==> src/rtl/cv32e40p_apu_master_disp_pkg.sv <==
// Shared widths and payload types for the core-side APU dispatcher and its tag FIFO.
// Request payload travels issue -> hold register -> APU port; response goes APU -> writeback.
package cv32e40p_apu_disp_pkg;

  localparam int NARGS    = 3;
  localparam int WOP      = 6;
  localparam int NDSFLAGS = 15;
  localparam int NUSFLAGS = 5;
  localparam int DEPTH    = 4;
  localparam int ADDR_W   = 6;
  localparam int CNT_W    = $clog2(DEPTH) + 1;

  typedef struct packed {
    logic [NARGS*32-1:0] operands;
    logic [WOP-1:0]      op;
    logic [NDSFLAGS-1:0] flags;
    logic [ADDR_W-1:0]   waddr;
  } apu_req_t;

  typedef struct packed {
    logic [31:0]         data;
    logic [NUSFLAGS-1:0] flags;
  } apu_rsp_t;

  // One slot per granted op plus the hold register must fit in the result tracking.
  function automatic logic reserve_block(input logic [CNT_W-1:0] cnt, input logic hold);
    return (32'(cnt) + 32'(hold)) >= 32'(DEPTH);
  endfunction

endpackage

==> src/rtl/cv32e40p_apu_master_disp_if.sv <==
// APU master/responder bundle: request/grant handshake, flush, and unthrottled result return.
// The master drives request payload and flush; the responder drives grant and results.
interface cv32e40p_apu_master_disp_if;
  import cv32e40p_apu_disp_pkg::*;

  logic                req;
  logic                gnt;
  logic [NARGS*32-1:0] operands;
  logic [WOP-1:0]      op;
  logic [NDSFLAGS-1:0] flags;
  logic                flush;
  logic                rvalid;
  logic [31:0]         rdata;
  logic [NUSFLAGS-1:0] rflags;

  modport master (
    output req, operands, op, flags, flush,
    input  gnt, rvalid, rdata, rflags
  );

  modport slave (
    input  req, operands, op, flags, flush,
    output gnt, rvalid, rdata, rflags
  );

endinterface

==> src/rtl/cv32e40p_apu_master_disp_tag_fifo.sv <==
// In-order tag FIFO of destination addresses; push/pop take effect at the clock edge, head is combinational.
// Push while full is dropped unless a pop happens in the same cycle; flush and reset empty it.
module cv32e40p_apu_tag_fifo #(
  parameter  int DEPTH = 4,
  parameter  int WIDTH = 6,
  localparam int PTR_W = $clog2(DEPTH),
  localparam int CNT_W = $clog2(DEPTH) + 1
) (
  input  logic             clk,
  input  logic             rst_n,
  input  logic             flush,
  input  logic             push,
  input  logic [WIDTH-1:0] push_dat,
  input  logic             pop,
  output logic [WIDTH-1:0] head,
  output logic [CNT_W-1:0] count,
  output logic             full,
  output logic             empty
);

  logic [WIDTH-1:0] mem [DEPTH];
  logic [PTR_W-1:0] wr_ptr;
  logic [PTR_W-1:0] rd_ptr;
  logic             do_push;
  logic             do_pop;

  assign empty   = (count == '0);
  assign full    = (count == CNT_W'(DEPTH));
  assign do_pop  = pop & ~empty;
  assign do_push = push & (~full | do_pop);
  assign head    = mem[rd_ptr];

  always_ff @(posedge clk) begin
    if (do_push && !flush) begin
      mem[wr_ptr] <= push_dat;
    end
  end

  always_ff @(posedge clk) begin
    if (!rst_n || flush) begin
      wr_ptr <= '0;
      rd_ptr <= '0;
      count  <= '0;
    end else begin
      if (do_push) begin
        wr_ptr <= wr_ptr + PTR_W'(1);
      end
      if (do_pop) begin
        rd_ptr <= rd_ptr + PTR_W'(1);
      end
      count <= count + CNT_W'(do_push) - CNT_W'(do_pop);
    end
  end

endmodule

==> src/rtl/cv32e40p_apu_master_disp.sv <==
// Core-side APU initiator: accept->req 1 cycle, rvalid->writeback 1 cycle, one op per cycle when granted.
// Issue stalls while the hold register is ungranted or result slots are all reserved; results are never stalled.
module cv32e40p_apu_master_disp
  import cv32e40p_apu_disp_pkg::*;
(
  input  logic                        clk_i,
  input  logic                        rst_ni,
  input  logic                        flush_i,
  input  logic                        issue_valid_i,
  output logic                        issue_ready_o,
  input  logic [NARGS*32-1:0]         issue_operands_i,
  input  logic [WOP-1:0]              issue_op_i,
  input  logic [NDSFLAGS-1:0]         issue_flags_i,
  input  logic [ADDR_W-1:0]           issue_waddr_i,
  cv32e40p_apu_master_disp_if.master  apu,
  output logic                        wb_valid_o,
  output logic [ADDR_W-1:0]           wb_waddr_o,
  output logic [31:0]                 wb_data_o,
  output logic [NUSFLAGS-1:0]         wb_flags_o,
  output logic                        busy_o,
  output logic                        proto_err_o
);

  apu_req_t          hold_q;
  logic              hold_valid;
  apu_rsp_t          wb_rsp_q;
  logic [ADDR_W-1:0] wb_waddr_q;
  logic              wb_valid_q;
  logic              proto_err_q;

  logic              fire;
  logic              accept;
  logic              push;
  logic              pop;
  logic              stray;
  logic [ADDR_W-1:0] tag_head;
  logic [CNT_W-1:0]  tag_count;
  logic              tag_full;
  logic              tag_empty;

  assign fire          = hold_valid & apu.gnt;
  assign issue_ready_o = ~flush_i & (~hold_valid | fire) & ~reserve_block(tag_count, hold_valid);
  assign accept        = issue_valid_i & issue_ready_o;

  // Anything observed during a flush belongs to the killed stream.
  assign push  = fire & ~flush_i & (~tag_full | pop);
  assign pop   = apu.rvalid & ~tag_empty & ~flush_i;
  assign stray = apu.rvalid & tag_empty & ~flush_i;

  always_ff @(posedge clk_i) begin
    if (!rst_ni) begin
      hold_valid <= 1'b0;
      hold_q     <= '0;
    end else if (flush_i) begin
      hold_valid <= 1'b0;
    end else if (accept) begin
      hold_valid      <= 1'b1;
      hold_q.operands <= issue_operands_i;
      hold_q.op       <= issue_op_i;
      hold_q.flags    <= issue_flags_i;
      hold_q.waddr    <= issue_waddr_i;
    end else if (fire) begin
      hold_valid <= 1'b0;
    end
  end

  cv32e40p_apu_tag_fifo #(
    .DEPTH (DEPTH),
    .WIDTH (ADDR_W)
  ) u_tag_fifo (
    .clk      (clk_i),
    .rst_n    (rst_ni),
    .flush    (flush_i),
    .push     (push),
    .push_dat (hold_q.waddr),
    .pop      (pop),
    .head     (tag_head),
    .count    (tag_count),
    .full     (tag_full),
    .empty    (tag_empty)
  );

  always_ff @(posedge clk_i) begin
    if (!rst_ni) begin
      wb_valid_q  <= 1'b0;
      wb_waddr_q  <= '0;
      wb_rsp_q    <= '0;
      proto_err_q <= 1'b0;
    end else begin
      wb_valid_q <= pop;
      if (pop) begin
        wb_waddr_q     <= tag_head;
        wb_rsp_q.data  <= apu.rdata;
        wb_rsp_q.flags <= apu.rflags;
      end
      if (stray) begin
        proto_err_q <= 1'b1;
      end
    end
  end

  assign apu.req      = hold_valid;
  assign apu.operands = hold_q.operands;
  assign apu.op       = hold_q.op;
  assign apu.flags    = hold_q.flags;
  assign apu.flush    = flush_i;

  assign wb_valid_o  = wb_valid_q;
  assign wb_waddr_o  = wb_waddr_q;
  assign wb_data_o   = wb_rsp_q.data;
  assign wb_flags_o  = wb_rsp_q.flags;
  assign busy_o      = hold_valid | ~tag_empty;
  assign proto_err_o = proto_err_q;

endmodule
==> src/flat_wrapper.sv <==
// flat-port wrapper written by rule: the top's interface ports become plain ports
module cv32e40p_apu_master_disp_flat import cv32e40p_apu_disp_pkg::*;
  (clk_i, rst_ni, flush_i, issue_valid_i, issue_ready_o, issue_operands_i, issue_op_i, issue_flags_i, issue_waddr_i, wb_valid_o, wb_waddr_o, wb_data_o, wb_flags_o, busy_o, proto_err_o, apu_req, apu_operands, apu_op, apu_flags, apu_flush, apu_gnt, apu_rvalid, apu_rdata, apu_rflags);
  cv32e40p_apu_master_disp_if apu_i ();
  input  logic clk_i;
  input  logic rst_ni;
  input  logic flush_i;
  input  logic issue_valid_i;
  output logic issue_ready_o;
  input  logic [NARGS*32-1:0] issue_operands_i;
  input  logic [WOP-1:0] issue_op_i;
  input  logic [NDSFLAGS-1:0] issue_flags_i;
  input  logic [ADDR_W-1:0] issue_waddr_i;
  output logic wb_valid_o;
  output logic [ADDR_W-1:0] wb_waddr_o;
  output logic [31:0] wb_data_o;
  output logic [NUSFLAGS-1:0] wb_flags_o;
  output logic busy_o;
  output logic proto_err_o;
  output wire logic [$bits(apu_i.req)-1:0] apu_req;
  output wire logic [$bits(apu_i.operands)-1:0] apu_operands;
  output wire logic [$bits(apu_i.op)-1:0] apu_op;
  output wire logic [$bits(apu_i.flags)-1:0] apu_flags;
  output wire logic [$bits(apu_i.flush)-1:0] apu_flush;
  input wire logic [$bits(apu_i.gnt)-1:0] apu_gnt;
  input wire logic [$bits(apu_i.rvalid)-1:0] apu_rvalid;
  input wire logic [$bits(apu_i.rdata)-1:0] apu_rdata;
  input wire logic [$bits(apu_i.rflags)-1:0] apu_rflags;
  assign apu_req = apu_i.req;
  assign apu_operands = apu_i.operands;
  assign apu_op = apu_i.op;
  assign apu_flags = apu_i.flags;
  assign apu_flush = apu_i.flush;
  assign apu_i.gnt = apu_gnt;
  assign apu_i.rvalid = apu_rvalid;
  assign apu_i.rdata = apu_rdata;
  assign apu_i.rflags = apu_rflags;
  cv32e40p_apu_master_disp u_core (.clk_i(clk_i), .rst_ni(rst_ni), .flush_i(flush_i), .issue_valid_i(issue_valid_i), .issue_ready_o(issue_ready_o), .issue_operands_i(issue_operands_i), .issue_op_i(issue_op_i), .issue_flags_i(issue_flags_i), .issue_waddr_i(issue_waddr_i), .apu(apu_i), .wb_valid_o(wb_valid_o), .wb_waddr_o(wb_waddr_o), .wb_data_o(wb_data_o), .wb_flags_o(wb_flags_o), .busy_o(busy_o), .proto_err_o(proto_err_o));
endmodule
==> config.mk <==
export PLATFORM = ihp-sg13g2
export DESIGN_NAME = cv32e40p_apu_master_disp_flat
export DESIGN_NICKNAME = d
export VERILOG_FILES = /design/src/rtl/cv32e40p_apu_master_disp_pkg.sv /design/src/rtl/cv32e40p_apu_master_disp_if.sv /design/src/rtl/cv32e40p_apu_master_disp_tag_fifo.sv /design/src/rtl/cv32e40p_apu_master_disp.sv /design/src/flat_wrapper.sv
export SDC_FILE = /design/constraint.sdc
export NUM_CORES = 1
export LEC_CHECK = 0
export BUFFER_PORTS_ARGS = -buffer_cell sg13g2_buf_4
export CORE_MARGIN = 17
export CORE_UTILIZATION = 35
export DETAILED_ROUTE_END_ITERATION = 10
export GPL_TIMING_DRIVEN = 0
export PLACE_DENSITY = 0.62
export REMOVE_ABC_BUFFERS = 1
export SKIP_CTS_REPAIR_TIMING = 1
export SYNTH_ARGS = -nofsm -noshare
export SYNTH_HDL_FRONTEND = slang
export SYNTH_SLANG_ARGS = --single-unit
==> constraint.sdc <==
create_clock -name clk_i -period 2.7 [get_ports clk_i]
set_input_delay 0 -clock clk_i [delete_from_list [all_inputs] [get_ports clk_i]]
set_output_delay 0 -clock clk_i [all_outputs]
set_load 0.005 [all_outputs]
==> ihp-sg13g2_excerpts/config.mk <==
# Excerpt of ihp-sg13g2/config.mk
# The design's config.mk overrides what is set with ?=.
export DONT_USE_CELLS += \
sg13g2_lgcp_1 \
sg13g2_sighold \
sg13g2_slgcp_1 \
sg13g2_dfrbp_2
export IO_PLACER_V ?= Metal2
export IO_PLACER_H ?= Metal3
export CORE_MARGIN ?= 17.5
export PLACE_DENSITY ?= 0.65
export MIN_ROUTING_LAYER    ?= Metal2
export MAX_ROUTING_LAYER    ?= Metal5
==> ihp-sg13g2_excerpts/tech.lef <==
# Excerpt of ihp-sg13g2/lef/sg13g2_tech.lef
LAYER Metal1
  TYPE ROUTING ;
  DIRECTION HORIZONTAL ;
  PITCH 0.42 ;
  WIDTH 0.16 ;
END Metal1
LAYER Metal2
  TYPE ROUTING ;
  DIRECTION VERTICAL ;
  PITCH 0.48 ;
  WIDTH 0.20 ;
END Metal2
LAYER Metal3
  TYPE ROUTING ;
  DIRECTION HORIZONTAL ;
  PITCH 0.42 ;
  WIDTH 0.20 ;
END Metal3
LAYER Metal4
  TYPE ROUTING ;
  DIRECTION VERTICAL ;
  PITCH 0.48 ;
  WIDTH 0.20 ;
END Metal4
LAYER Metal5
  TYPE ROUTING ;
  DIRECTION HORIZONTAL ;
  PITCH 0.42 ;
  WIDTH 0.20 ;
END Metal5
# Excerpt of ihp-sg13g2/lef/sg13g2_stdcell.lef
SITE CoreSite
  CLASS CORE ;
  SIZE 0.48 BY 3.78 ;
END CoreSite
==> ihp-sg13g2_excerpts/setRC.tcl <==
# Excerpt of ihp-sg13g2/setRC.tcl
# Resistance in kohm and capacitance in pF, per um of wire. Final timing uses extracted values instead.
set_layer_rc -layer Metal2 -resistance 2.53519E-03 -capacitance 1.69121E-04
set_layer_rc -layer Metal3 -resistance 1.54329E-03 -capacitance 1.82832E-04
set_layer_rc -layer Metal4 -resistance 6.31424E-04 -capacitance 1.66454E-04
set_layer_rc -layer Metal5 -resistance 6.84051E-04 -capacitance 8.57431E-05
set_wire_rc -signal -resistance 2.07259E-03 -capacitance 1.73072E-04
set_wire_rc -clock -resistance 2.48603E-03 -capacitance 1.44812E-04
==> ihp-sg13g2_excerpts/cells.lib <==
/* Parts of the Liberty data used for synthesis and timing (excerpt, values as in the source).
   Cells: for some kinds of gate, the type with the most total area after synthesis of the first
   run. Some cells of the worst setup path after layout of the first run are included. Some of that
   path's arcs have their delay table, with only the index points near the path's slews and loads.
   Of an arc's conditions, only those that set its delay on the path are kept. Everything else is
   left out. */
/* ihp-sg13g2/lib/sg13g2_stdcell_typ_1p20V_25C.lib */
library (sg13g2_stdcell_typ_1p20V_25C) {
  delay_model : table_lookup;
  capacitive_load_unit (1,pf);
  leakage_power_unit : "1pW";
  time_unit : "1ns";
  voltage_unit : "1V";
  input_threshold_pct_fall : 50;
  input_threshold_pct_rise : 50;
  nom_temperature : 25;
  nom_voltage : 1.2;
  output_threshold_pct_fall : 50;
  output_threshold_pct_rise : 50;
  slew_lower_threshold_pct_fall : 20;
  slew_lower_threshold_pct_rise : 20;
  slew_upper_threshold_pct_fall : 80;
  slew_upper_threshold_pct_rise : 80;
  operating_conditions (sg13g2_stdcell_typ_1p20V_25C) {
    process : 1;
    temperature : 25;
    voltage : 1.2;
  }
  lu_table_template (TIMING_DELAY_7x7ds1) {
    variable_1 : input_net_transition;
    variable_2 : total_output_net_capacitance;
  }
  cell (sg13g2_buf_1) {
    area : 7.2576;
    pin (X) {
      direction : "output";
      function : "A";
      timing () {
        related_pin : "A";
        timing_sense : positive_unate;
        timing_type : combinational;
        cell_rise (TIMING_DELAY_7x7ds1) {
          index_1 ("0.0186, 0.0966, 0.174, 0.3294");
          index_2 ("0.001, 0.0234, 0.039, 0.0648, 0.108");
          values ( \
            "0.0497009, 0.115315, 0.158891, 0.230819, 0.350969", \
            "0.0829743, 0.149228, 0.192875, 0.26469, 0.385024", \
            "0.103788, 0.170779, 0.214343, 0.286279, 0.406452", \
            "0.132908, 0.202704, 0.246186, 0.317797, 0.437829" \
          );
        }
      }
    }
    pin (A) {
      direction : "input";
      capacitance : 0.00226339;
    }
  }
  cell (sg13g2_dfrbpq_1) {
    area : 48.9888;
    cell_leakage_power : 510.516;
    pin (Q) {
      direction : "output";
      function : "IQ";
      timing () {
        related_pin : "CLK";
        timing_sense : non_unate;
        timing_type : rising_edge;
        cell_rise (TIMING_DELAY_7x7ds1) {
          index_1 ("0.0186, 0.0966, 0.174");
          index_2 ("0.0234, 0.039");
          values ( \
            "0.221556, 0.264872", \
            "0.259702, 0.303134", \
            "0.28525, 0.328671" \
          );
        }
      }
    }
    pin (CLK) {
      direction : "input";
      capacitance : 0.00276968;
    }
    pin (D) {
      direction : "input";
      capacitance : 0.00141962;
    }
    pin (RESET_B) {
      direction : "input";
      capacitance : 0.00508666;
    }
    ff (IQ,IQN) {
      clear : "RESET_B'";
      clocked_on : "CLK";
      next_state : "D";
    }
  }
  cell (sg13g2_nand3_1) {
    area : 9.072;
    cell_leakage_power : 87.1848;
    pin (Y) {
      direction : "output";
      function : "!(A*B*C)";
      timing () {
        related_pin : "A";
        timing_sense : negative_unate;
        timing_type : combinational;
        cell_fall (TIMING_DELAY_7x7ds1) {
          index_1 ("0.0966, 0.174");
          index_2 ("0.001, 0.0234");
          values ( \
            "0.0694206, 0.217081", \
            "0.0856332, 0.252329" \
          );
        }
      }
      timing () {
        related_pin : "C";
        timing_sense : negative_unate;
        timing_type : combinational;
        cell_fall (TIMING_DELAY_7x7ds1) {
          index_1 ("0.0966, 0.174");
          index_2 ("0.001, 0.0234");
          values ( \
            "0.0828929, 0.223763", \
            "0.099889, 0.250183" \
          );
        }
      }
    }
    pin (A) {
      direction : "input";
      capacitance : 0.00287977;
    }
    pin (B) {
      direction : "input";
      capacitance : 0.00300949;
    }
    pin (C) {
      direction : "input";
      capacitance : 0.00297917;
    }
  }
  cell (sg13g2_nand4_1) {
    area : 10.8864;
    pin (Y) {
      direction : "output";
      function : "!(A*B*C*D)";
      timing () {
        related_pin : "D";
        timing_sense : negative_unate;
        timing_type : combinational;
        cell_rise (TIMING_DELAY_7x7ds1) {
          index_1 ("0.0186, 0.0966");
          index_2 ("0.001, 0.0234, 0.039");
          values ( \
            "0.0341768, 0.100116, 0.144279", \
            "0.0675785, 0.143957, 0.188561" \
          );
        }
      }
    }
    pin (A) {
      direction : "input";
      capacitance : 0.00287103;
    }
    pin (B) {
      direction : "input";
      capacitance : 0.00301034;
    }
    pin (C) {
      direction : "input";
      capacitance : 0.00302907;
    }
    pin (D) {
      direction : "input";
      capacitance : 0.00299934;
    }
  }
  cell (sg13g2_o21ai_1) {
    area : 9.072;
    cell_leakage_power : 126.64;
    pin (Y) {
      direction : "output";
      function : "!((A1+A2)*B1)";
      timing () {
        related_pin : "B1";
        timing_sense : negative_unate;
        timing_type : combinational;
        when : "(!A1 * A2)";
        cell_rise (TIMING_DELAY_7x7ds1) {
          index_1 ("0.0186, 0.0966, 0.174");
          index_2 ("0.001, 0.0234");
          values ( \
            "0.0262113, 0.103863", \
            "0.049992, 0.147256", \
            "0.0625123, 0.18345" \
          );
        }
      }
    }
    pin (A1) {
      direction : "input";
      capacitance : 0.00337155;
    }
    pin (A2) {
      direction : "input";
      capacitance : 0.0033406;
    }
    pin (B1) {
      direction : "input";
      capacitance : 0.00320963;
    }
  }
}
* The excerpt's cells in the synthesized netlist of the first run
** Cells by type
- dfrbpq_1 :: number 200, total area 9797.8 um^2
- nand3_1 :: number 134, total area 1215.6 um^2
- o21ai_1 :: number 130, total area 1179.4 um^2
- buf_1 :: number 150, total area 1088.6 um^2
- nand4_1 :: number 1, total area 10.9 um^2
- types not in the excerpt (28) :: number 328, total area 4009.8 um^2
- total :: number 943, total area 17302.1 um^2

* Slew, load and delay along the final worst setup path of the first run
Loads are pin plus wire capacitance. Wire resistance can move a delay away from a plain table lookup.
** Launch
- Path kind :: register -> register
- Clock arrival at the launching flip-flop :: 0.3794 ns
** Arc by arc
- dfrbpq_1 :: arc CLK to Q, edge in and out rise to rise, input wire delay 0.0000 ns, input slew 0.0312 ns, load 0.0348 pF, cell delay 0.2588 ns, arrival at the output 0.6383 ns
- nand3_1 :: arc A to Y, edge in and out rise to fall, input wire delay 0.0007 ns, input slew 0.1463 ns, load 0.0065 pF, cell delay 0.1190 ns, arrival at the output 0.7580 ns
- nand4_1 :: arc D to Y, edge in and out fall to rise, input wire delay 0.0000 ns, input slew 0.0938 ns, load 0.0036 pF, cell delay 0.0752 ns, arrival at the output 0.8332 ns
- buf_1 :: arc A to X, edge in and out rise to rise, input wire delay 0.0000 ns, input slew 0.0525 ns, load 0.0394 pF, cell delay 0.1737 ns, arrival at the output 1.0070 ns
- buf_1 :: arc A to X, edge in and out rise to rise, input wire delay 0.0005 ns, input slew 0.1659 ns, load 0.0473 pF, cell delay 0.2348 ns, arrival at the output 1.2422 ns
- buf_1 :: arc A to X, edge in and out rise to rise, input wire delay 0.0011 ns, input slew 0.1977 ns, load 0.0250 pF, cell delay 0.1798 ns, arrival at the output 1.4231 ns
- buf_1 :: arc A to X, edge in and out rise to rise, input wire delay 0.0005 ns, input slew 0.1087 ns, load 0.0183 pF, cell delay 0.1375 ns, arrival at the output 1.5611 ns
- buf_1 :: arc A to X, edge in and out rise to rise, input wire delay 0.0002 ns, input slew 0.0833 ns, load 0.0406 pF, cell delay 0.1914 ns, arrival at the output 1.7526 ns
- buf_1 :: arc A to X, edge in and out rise to rise, input wire delay 0.0005 ns, input slew 0.1706 ns, load 0.0398 pF, cell delay 0.2153 ns, arrival at the output 1.9684 ns
- nand3_1 :: arc C to Y, edge in and out rise to fall, input wire delay 0.0008 ns, input slew 0.1680 ns, load 0.0042 pF, cell delay 0.1199 ns, arrival at the output 2.0890 ns
- o21ai_1 :: arc B1 to Y, edge in and out fall to rise, input wire delay 0.0000 ns, input slew 0.0739 ns, load 0.0064 pF, cell delay 0.0653 ns, arrival at the output 2.1544 ns
** At the end point
- Data arrival time :: 2.1545 ns
- Data required time :: 2.9270 ns
- Path slack :: 0.7725 ns

==> results of run 1 <==
## sequential cells by signal (all words and copies together) (netlist names)
name                      count
u_core.apu.op                 6
u_core.wb_waddr_o             6
u_core.hold_q                 6
u_core.u_tag_fifo.count       3
u_core.proto_err_o            1
u_core.u_tag_fifo.mem        24
u_core.u_tag_fifo.wr_ptr      2
u_core.apu.req                1
u_core.apu.flags             15
u_core.wb_data_o             32
u_core.wb_flags_o             5
u_core.apu.operands          96
u_core.u_tag_fifo.rd_ptr      2
u_core.wb_valid_o             1
## synth_stat cells (3+ instances only)
cell type  count  area (um2)
dfrbpq_1     200        9800
buf_1        150        1090
nand3_1      134        1220
nand2_1      132         958
o21ai_1      130        1180
mux2_1        55         998
and2_1        38         345
buf_8         17         401
buf_4         16         232
buf_2          8        72.6
nor2_1         7        50.8
a21oi_1        6        54.4
mux2_2         6         120
mux4_1         6         229
nand2b_1       5        45.4
buf_16         4         181
nand3b_1       3        38.1
nor2b_1        3        27.2
xnor2_1        3        43.5
## stage by stage
step           std cells  worst slack [ns]
6_report            1605             0.773
5_1_grt             1605             0.469
4_1_cts             1441             0.729
3_5_place_dp        1384             0.762
3_3_place_gp        1278             -8.23
2_1_floorplan        947             -4.61
## worst max-delay path, delay by kind of cell, from the launching register on
kind / cells / cell delay (ns)
buffers and inverters: 6 / 1.13
AND/OR/NAND/NOR: 3 / 0.32
flip-flops: 1 / 0.26
AO/OA/AOI/OAI: 1 / 0.07
## cells by family after synthesis
logic type / Yosys count / synth area share (%)
AND/OR/NAND/NOR: 334 / 16.3
flip-flops: 200 / 56.6
buffers and inverters: 197 / 11.5
AO/OA/AOI/OAI: 140 / 7.43
multiplexers: 67 / 7.78
XOR/XNOR: 4 / 0.336
other: 1 / 0.0419
## path summary, 6_finish.rpt
kind | end | depth (start not counted) | start
setup / recovery | u_core.apu.operands[58]$_SDFFE_PN0P_ | 10 | u_core.apu.req$_SDFFE_PP0P_
hold / removal | u_core.wb_data_o[26]$_SDFFE_PN0P_ | 4 | rst_ni
setup reg to reg | u_core.apu.operands[58]$_SDFFE_PN0P_ | 10 | u_core.apu.req$_SDFFE_PP0P_
hold reg to reg | u_core.apu.operands[18]$_SDFFE_PN0P_ | 2 | u_core.apu.operands[18]$_SDFFE_PN0P_
## layer usage
metal | share of wire, % | track usage (%) | vias up
Metal5 | 0.0095 | 0 | -
Metal4 | 2.3 | 0 | 2
Metal3 | 40 | 11.7 | 106
Metal2 | 57 | 19.8 | 3770
Metal1 | - | - | 4360
## report_power, final
| group | internal, uW | switching, uW | total (uW) |
|---|---|---|---|
| clock | 1770 | 946 | 2720 |
| combinational | 377 | 248 | 625 |
| sequential | 4130 | 33.6 | 4160 |
## final cells by class
type,count,area share [%]
clock buffers,49,5.66
inverters,2,0.0410
repair buffers,601,31.1
tie cells,200,5.46
clock inverters,8,0.164
flip-flops and latches,200,36.9
multi-input cells,545,20.7
==> out/results.ini, run 1 <==
[sta]
drv_slew = 0
fin_setup_tns_ns = 0
worst_slew_pin_slew_ns = 0.438
clock.fmax_mhz = 519
finalHoldViolations = 0
relSlewSlack_pct = 82.5
post-route-period-util_pct = 71.4
min_period_ns = 1.93
final.setup_skew_ns = 0.0181
hold_slack_ns = 0.132
drv_fanout = 1
finalSetupViolCount = 0
grt_setup_unrepaired = false

[floorplanning]
start_util_pct = 35.6
core_area_um2 = 48600
die-area_um2 = 65700
num_rows = 58
die_h_um = 256
tap_cells = 0
design.portCount = 332
die_x_um = 256

[outcome]
outcome = finished with violations
violations = fanout limit

[detailed_routing]
drt_pass1_iterations = 4
dr.first_iter.drc_count = 454
ant_nets = 0
routed_wl_mm = 42.2
metal4_length_um = 983
metal3WireLength_mm = 16.9
routedLengthmetal2_mm = 24.2
drc = 0
dr_total_vias = 8238
via_per_inst = 5.13
routedWlPerCell_um = 26.3

[worst_setup_path]
worstSetupEndpointType = register
crit_type = reg2reg
crit_path_cell_trace = nand3_1 -> nand4_1 -> buf_1 -> buf_1 -> buf_1 -> buf_1 -> buf_1 -> buf_1 -> nand3_1 -> o21ai_1
critPathSlowestCell = dfrbpq_1
worstPathRequired_ns = 2.93
path_max_fanout = 8
start_kind = register
max_stage_delay_ns = 0.26
cp_data_arrival_time_ns = 2.15
path_common_cell = buf_1
reg2reg_slack_ns = 0.77

[layout]
fin_area_um2 = 26600
drive_gt1_share_pct = 24.3
syn2layout_area_growth_pct = 53.6
diodes = 0
n_fill_cell = 2545
fin_nets = 1765
final_cell_mix = 331 x buf_4, 200 x dfrbpq_1, 200 x tiehi
final_common_cell = buf_4
utilization_pct = 54.6
multi_input_area_um2 = 5510
seq_area_um2 = 9800

[pwr]
ir_drop_v = 0.00755
finalPower_uw = 7500
p_leak_uw = 1.63
powerDensity_nw_per_um2 = 282

[placement]
port_buffers = 331
gp_congestion = 0.490
place_area_um2 = 22300
place_hpwl_mm = 31.1

[yosys]
synthDistinctLibCells = 33
yosysWarnings = 1
netlist_area_um2 = 17300
avgSynthCellArea_um2 = 18.3
ys.flop_type = dfrbpq_1
syn_inst = 943
yosysSeqAreaShare_pct = 56.6
ys_ff_latch = 200

[clock_network]
cts.sinks = 200
clkLatencyLatePin_ns = 0.38
h-tree-depth = 5
cts_buffers = 49
cts_tree = built
cts_buffer_depth = 3
clock_tree.root_cell = buf_8
path_clk_slew_ns = 0.03

[global_route]
grt_pass1_vias = 7776
grt_max_degree = 17
track_usage_pct = 7.66
grt_pass1_wl_mm = 57.0
grt_antenna_before_repair = 0
overflow = 0

[run]
maxCapViolCount = 0

[hold_path]
holdCritPathClass = in2reg

Power figures use the tool's default switching activity.
==> run 2, diff against run 1 <==
--- a/config.mk
+++ b/config.mk
@@ -5,6 +5,7 @@
 export SDC_FILE = /design/constraint.sdc
 export NUM_CORES = 1
 export LEC_CHECK = 0
+export ABC_AREA = 1
 export BUFFER_PORTS_ARGS = -buffer_cell sg13g2_buf_4
 export CORE_MARGIN = 17
 export CORE_UTILIZATION = 35
==> constraint.sdc (replaced) <==
create_clock -name clk_i -period 1.8 [get_ports clk_i]
set_input_delay 0 -clock clk_i [delete_from_list [all_inputs] [get_ports clk_i]]
set_output_delay 0 -clock clk_i [all_outputs]
set_load 0.005 [all_outputs]
==> run 2 against run 1 <==
  * The flow still finishes with violations (fanout limit)
  * Combinational power increased by 66%
  * Global-route usage increased by 0.45 points
  * Largest power group unchanged
  * Utilization increased by 2.4 points
  * Sequential power increased by 52%
  * Sequential cell count unchanged
==> out/results.ini, run 2 <==
[outcome]
outcome = finished with violations
violations = fanout limit

[yosys]
synthXorXnorAreaFrac_pct = 0.176
synth_mux_area_share_pct = 0.661
yosysSeqAreaShare_pct = 59.4
synth_comb_area_leader = compound AO/OA/AOI/OAI gates
yosysMostFrequentCell = dfrbpq_1
ys_ff_latch = 200
synth_area_leaders = dfrbpq_1 59%, o21ai_1 11%, a21oi_1 9.7%, buf_1 6.3%, inv_1 5.9%
avgSynthCellArea_um2 = 16.2
yosys.area_share.simple_pct = 3.81
syn_inst = 1019
synth_area_leader_cell = dfrbpq_1
yosysWarnings = 1
synth.top_cell.area_share_pct = 59.4
synth_common_cells = 200 x dfrbpq_1, 192 x o21ai_1, 178 x inv_1, 176 x a21oi_1, 143 x buf_1
synth_compound_area_share_pct = 20.7
netlist_area_um2 = 16500
synthDistinctLibCells = 27
ys.flop_type = dfrbpq_1

[sta]
hold_slack_ns = 0.0919
worst_slew_pin_slew_ns = 0.238
min_period_ns = 1.60
finalHoldViolations = 0
drv_slew = 0
finalSetupViolCount = 0
post-route-period-util_pct = 89.2
clock.fmax_mhz = 623
final.setup_skew_ns = 0.00683
relSlewSlack_pct = 90.5
drv_fanout = 1

[worst_setup_path]
ff2ff_path_depth = 10
cp_data_arrival_time_ns = 1.84
worstPathRequired_ns = 2.03
cp-startpoint = u_core.u_tag_fifo.count[1]$_SDFF_PP0_
path_max_fanout = 8
worstSetupEndpoint = u_core.apu.operands[44]$_SDFFE_PN0P_
worstSetupEndpointType = register
reg2reg_slack_ns = 0.20
worstReg2RegEnd = u_core.apu.operands[44]$_SDFFE_PN0P_
crit_type = reg2reg
start_kind = register
r2r-start = u_core.u_tag_fifo.count[1]$_SDFF_PP0_

[layout]
syn2layout_area_growth_pct = 58.7
drive_gt1_share_pct = 23.2
regMostFlops = u_core.apu.operands
final_common_cell = buf_4
diodes = 0
fin_area_um2 = 26200
fin_nets = 1847
largest_reg_flops = 96
fin_cells = 1687
final_cell_mix = 331 x buf_4, 200 x dfrbpq_1, 200 x tiehi

[floorplanning]
die-area_um2 = 63000
tap_cells = 0
die_x_um = 251
die_h_um = 251
start_util_pct = 36.0
design.portCount = 332
core_area_um2 = 45800
num_rows = 56

[global_route]
track_usage_pct = 8.12
grt_max_degree = 17
grt_antenna_before_repair = 0
grt_pass1_wl_mm = 58.1
grt_pass1_vias = 8045
overflow = 0

[clock_network]
clock_tree.root_cell = buf_8
clkLatencyLatePin_ns = 0.37
cts_buffers = 49
cts_buffer_depth = 3
cts_tree = built
cts.sinks = 200
path_clk_slew_ns = 0.03
h-tree-depth = 5

[pwr]
finalPower_uw = 11400
powerDensity_nw_per_um2 = 437
p_leak_uw = 1.48
ir_drop_v = 0.00487

[placement]
place_area_um2 = 21900
dp.cells = 1466
gp_congestion = 0.588
port_buffers = 331
place_hpwl_mm = 31.5

[detailed_routing]
routed_wl_mm = 42.9
dr.first_iter.drc_count = 309
ant_nets = 0
drt_pass1_iterations = 4
dr_total_vias = 8296
drc = 0
via_per_inst = 4.92
routedWlPerCell_um = 25.4

[hold_path]
holdCritPathClass = in2reg

[run]
maxCapViolCount = 0

run 2: cell types whose count changed after synthesis, sizes merged, moves of 5 or more:
cell	previous run	this run
a21oi	7	176
a22oi	1	6
and2	38	2
buf	195	184
inv	2	179
mux2	61	6
mux4	6	0
nand2	132	34
nand2b	5	10
nand3	134	9
o21ai	130	192
run 2: power by group:
group          switching, uW  internal (uW)  total (uW)
clock network           1420           2650        4080
registers               68.4           6250        6320
logic                    422            615        1040
total                   1910           9520       11400
run 2: metal layers:
layer	wire length [um]	up-vias	GRT usage [%]
Metal1	-	4456	-
Metal2	22600	3758	18.3
Metal3	20000	78	14.5
Metal4	339	4	0
Metal5	5	-	0
run 2: cell families after synthesis:
logic type / Yosys count
flip-flops: 200
buffers and inverters: 363
AND/OR/NAND/NOR: 73
AO/OA/AOI/OAI: 374
multiplexers: 6
XOR/XNOR: 2
other: 1
run 2: stage by stage:
step,TNS (ns),worst slack (ns),util (%)
global placement,-549.73,-4.48,46.3
floorplan,-318.86,-2.57,-
finish,0,0.195,57.1
global route,-0.0174,-0.0174,57.1
CTS,0,0.130,51.2
detailed placement,0,0.171,47.9
run 2: worst max-delay path, stage by stage, from the launching register on:
cell and delay (ns):
dfrbpq_1 0.25, nand3_1 0.10, nand3_1 0.06, nor2_2 0.04, nand2_1 0.08, buf_1 0.21, buf_1 0.20, buf_1 0.16
buf_1 0.18, o21ai_1 0.09, a21oi_1 0.10
run 2: worst min path at each step:
stage | to | from | depth (start not counted) | slack (ns)
floorplan | apu_flush | flush_i | 0 | 0
global placement | apu_flush | flush_i | 2 | 0.15
detailed placement | apu_flush | flush_i | 2 | 0.15
CTS | u_core.apu.operands[21]$_SDFFE_PN0P_ | issue_operands_i[21] | 3 | -0.22
global route | u_core.apu.req$_SDFFE_PP0P_ | issue_valid_i | 4 | 0.14
finish | u_core.apu.req$_SDFFE_PP0P_ | issue_valid_i | 4 | 0.09
run 2: layout make-up:
class	count	area [um2]
timing repair buffer	596	8220
sequential	200	9800
clock buffer	49	1500
multi-input combinational	455	4170
clock inverter	8	43.5
tie	200	1450
fill	2353	19700
inverter	179	976
==> run 3, diff against run 2 <==
==> constraint.sdc (replaced) <==
create_clock -name clk_i -period 1.6 [get_ports clk_i]
set_input_delay 0 -clock clk_i [delete_from_list [all_inputs] [get_ports clk_i]]
set_output_delay 0 -clock clk_i [all_outputs]
set_load 0.01 [all_outputs]
==> run 3 against run 2 <==
  * The run ends with hold timing, fanout limit unresolved
  * Utilization is 0.067 points higher
  * Sequential cell count unchanged
  * Global-route usage stayed put
  * Sequential share of layout area hardly changed
  * Critical path type unchanged
  * Largest power group unchanged
==> out/results.ini, run 3 (synthesis results as in run 2) <==
[outcome]
outcome = finished with violations
violations = hold timing, fanout limit

[floorplanning]
core_area_um2 = 45800
tap_cells = 0
start_util_pct = 36.0
die_x_um = 251
die_h_um = 251
num_rows = 56
die-area_um2 = 63000
design.portCount = 332

[sta]
hold_slack_ns = -0.0121
post-route-period-util_pct = 88.2
final.setup_skew_ns = 0.00666
clock.fmax_mhz = 708
drv_slew = 0
worst_slack_ns = 0.189
finalHoldViolations = 3
worst_slew_pin_slew_ns = 0.237
drv_fanout = 1
min_period_ns = 1.41
relSlewSlack_pct = 90.6
finalSetupViolCount = 0
grt_setup_unrepaired = false

[clock_network]
h-tree-depth = 5
cts_buffers = 49
cts.sinks = 200
clock_tree.root_cell = buf_8
cts_buffer_depth = 3
clkLatencyLatePin_ns = 0.37
path_clk_slew_ns = 0.03
cts_tree = built

[layout]
syn2layout_area_growth_pct = 58.9
multi_input_area_um2 = 4170
diodes = 0
final_cell_mix = 331 x buf_4, 200 x dfrbpq_1, 200 x tiehi
drive_gt1_share_pct = 24.2
fin_nets = 1847
utilization_pct = 57.2
regMostFlops = u_core.apu.operands
n_fill_cell = 2343
final_common_cell = buf_4
largest_reg_flops = 96
seq_area_um2 = 9800

[detailed_routing]
drt_pass1_iterations = 4
via_per_inst = 4.91
drc = 0
routedLengthmetal2_mm = 22.4
routedWlPerCell_um = 25.4
metal3WireLength_mm = 20.0
dr.first_iter.drc_count = 289
dr_total_vias = 8282
ant_nets = 0
routed_wl_mm = 42.8
metal4_length_um = 348

[worst_setup_path]
path_max_fanout = 8
reg2reg_slack_ns = 0.19
worstPathRequired_ns = 1.85
start_kind = register
crit_type = reg2reg
cp-startpoint = u_core.u_tag_fifo.count[0]$_SDFF_PP0_
r2r-start = u_core.u_tag_fifo.count[0]$_SDFF_PP0_
cp_data_arrival_time_ns = 1.66
worstSetupEndpointType = register

[placement]
gp_congestion = 0.588
dp_slack_ns = -0.0295
place_hpwl_mm = 31.5
port_buffers = 331

[global_route]
grt_max_degree = 17
grt_pass1_wl_mm = 58.1
grt_pass1_vias = 8045
overflow = 0
track_usage_pct = 8.12
grt_antenna_before_repair = 0

[hold_path]
min_from = issue_valid_i
holdCritPathClass = in2reg

[pwr]
powerDensity_nw_per_um2 = 493
p_leak_uw = 1.48
ir_drop_v = 0.0194

[run]
maxCapViolCount = 0

run 3: cell types whose count changed in the layout (fill, tap and decap cells not counted):
cell	delta
nand2_1	-1
buf_1	-15
nand2_2	+1
buf_2	+15
run 3: worst max-delay path: stages, from the launching register on:
cell and delay [ns]:
dfrbpq_1 0.24, inv_1 0.09, nand2_2 0.05, nand2_2 0.06, buf_1 0.13, buf_2 0.15
inv_1 0.04, buf_1 0.16, buf_1 0.20, o21ai_1 0.09, a21oi_1 0.07
run 3: cell type report:
| type | instances | area share (%) |
|---|---|---|
| Clock inverter | 8 | 0.166 |
| Clock buffer | 49 | 5.74 |
| Timing Repair Buffer | 596 | 31.5 |
| Tie cell | 200 | 5.54 |
| Multi-Input combinational cell | 455 | 15.9 |
| Sequential cell | 200 | 37.4 |
| Inverter | 179 | 3.73 |
run 3: worst paths after layout:
check                                                           endpoint  cells after the start
worst max-delay path                   u_core.wb_waddr_o[5]$_SDFFE_PN0P_                     10
worst max register to register         u_core.wb_waddr_o[5]$_SDFFE_PN0P_                     10
worst min register to register  u_core.u_tag_fifo.rd_ptr[1]$_SDFFE_PP0P_                      2
worst min-delay path                         u_core.apu.req$_SDFFE_PP0P_                      4
run 3: routing by layer:
metal,global-route usage [%],part of all wire [%],up-vias
Metal2,18.3,52,3754
Metal4,0,0.81,0
Metal3,14.5,47,73
Metal1,-,-,4455
Metal5,0,0,-
run 3: power by group:
part	switching [uW]	total [uW]	internal [uW]
sequential	77.3	7110	7030
combinational	509	1210	697
clock	1600	4580	2990
total	2180	12900	10700
run 3: through the flow:
step	power (uW)	TNS (ns)	std cells	hold WS [ns]	instance area, um2
2_1_floorplan	7470	-348.40	1034	0	16400
3_3_place_gp	8090	-576.92	1365	0.157	21200
3_5_place_dp	8090	-0.218	1466	0.156	21900
4_1_cts	12700	-0.730	1523	-0.221	23500
5_1_grt	13300	0	1687	0.00303	26200
6_report	12900	0	1687	-0.0121	26200
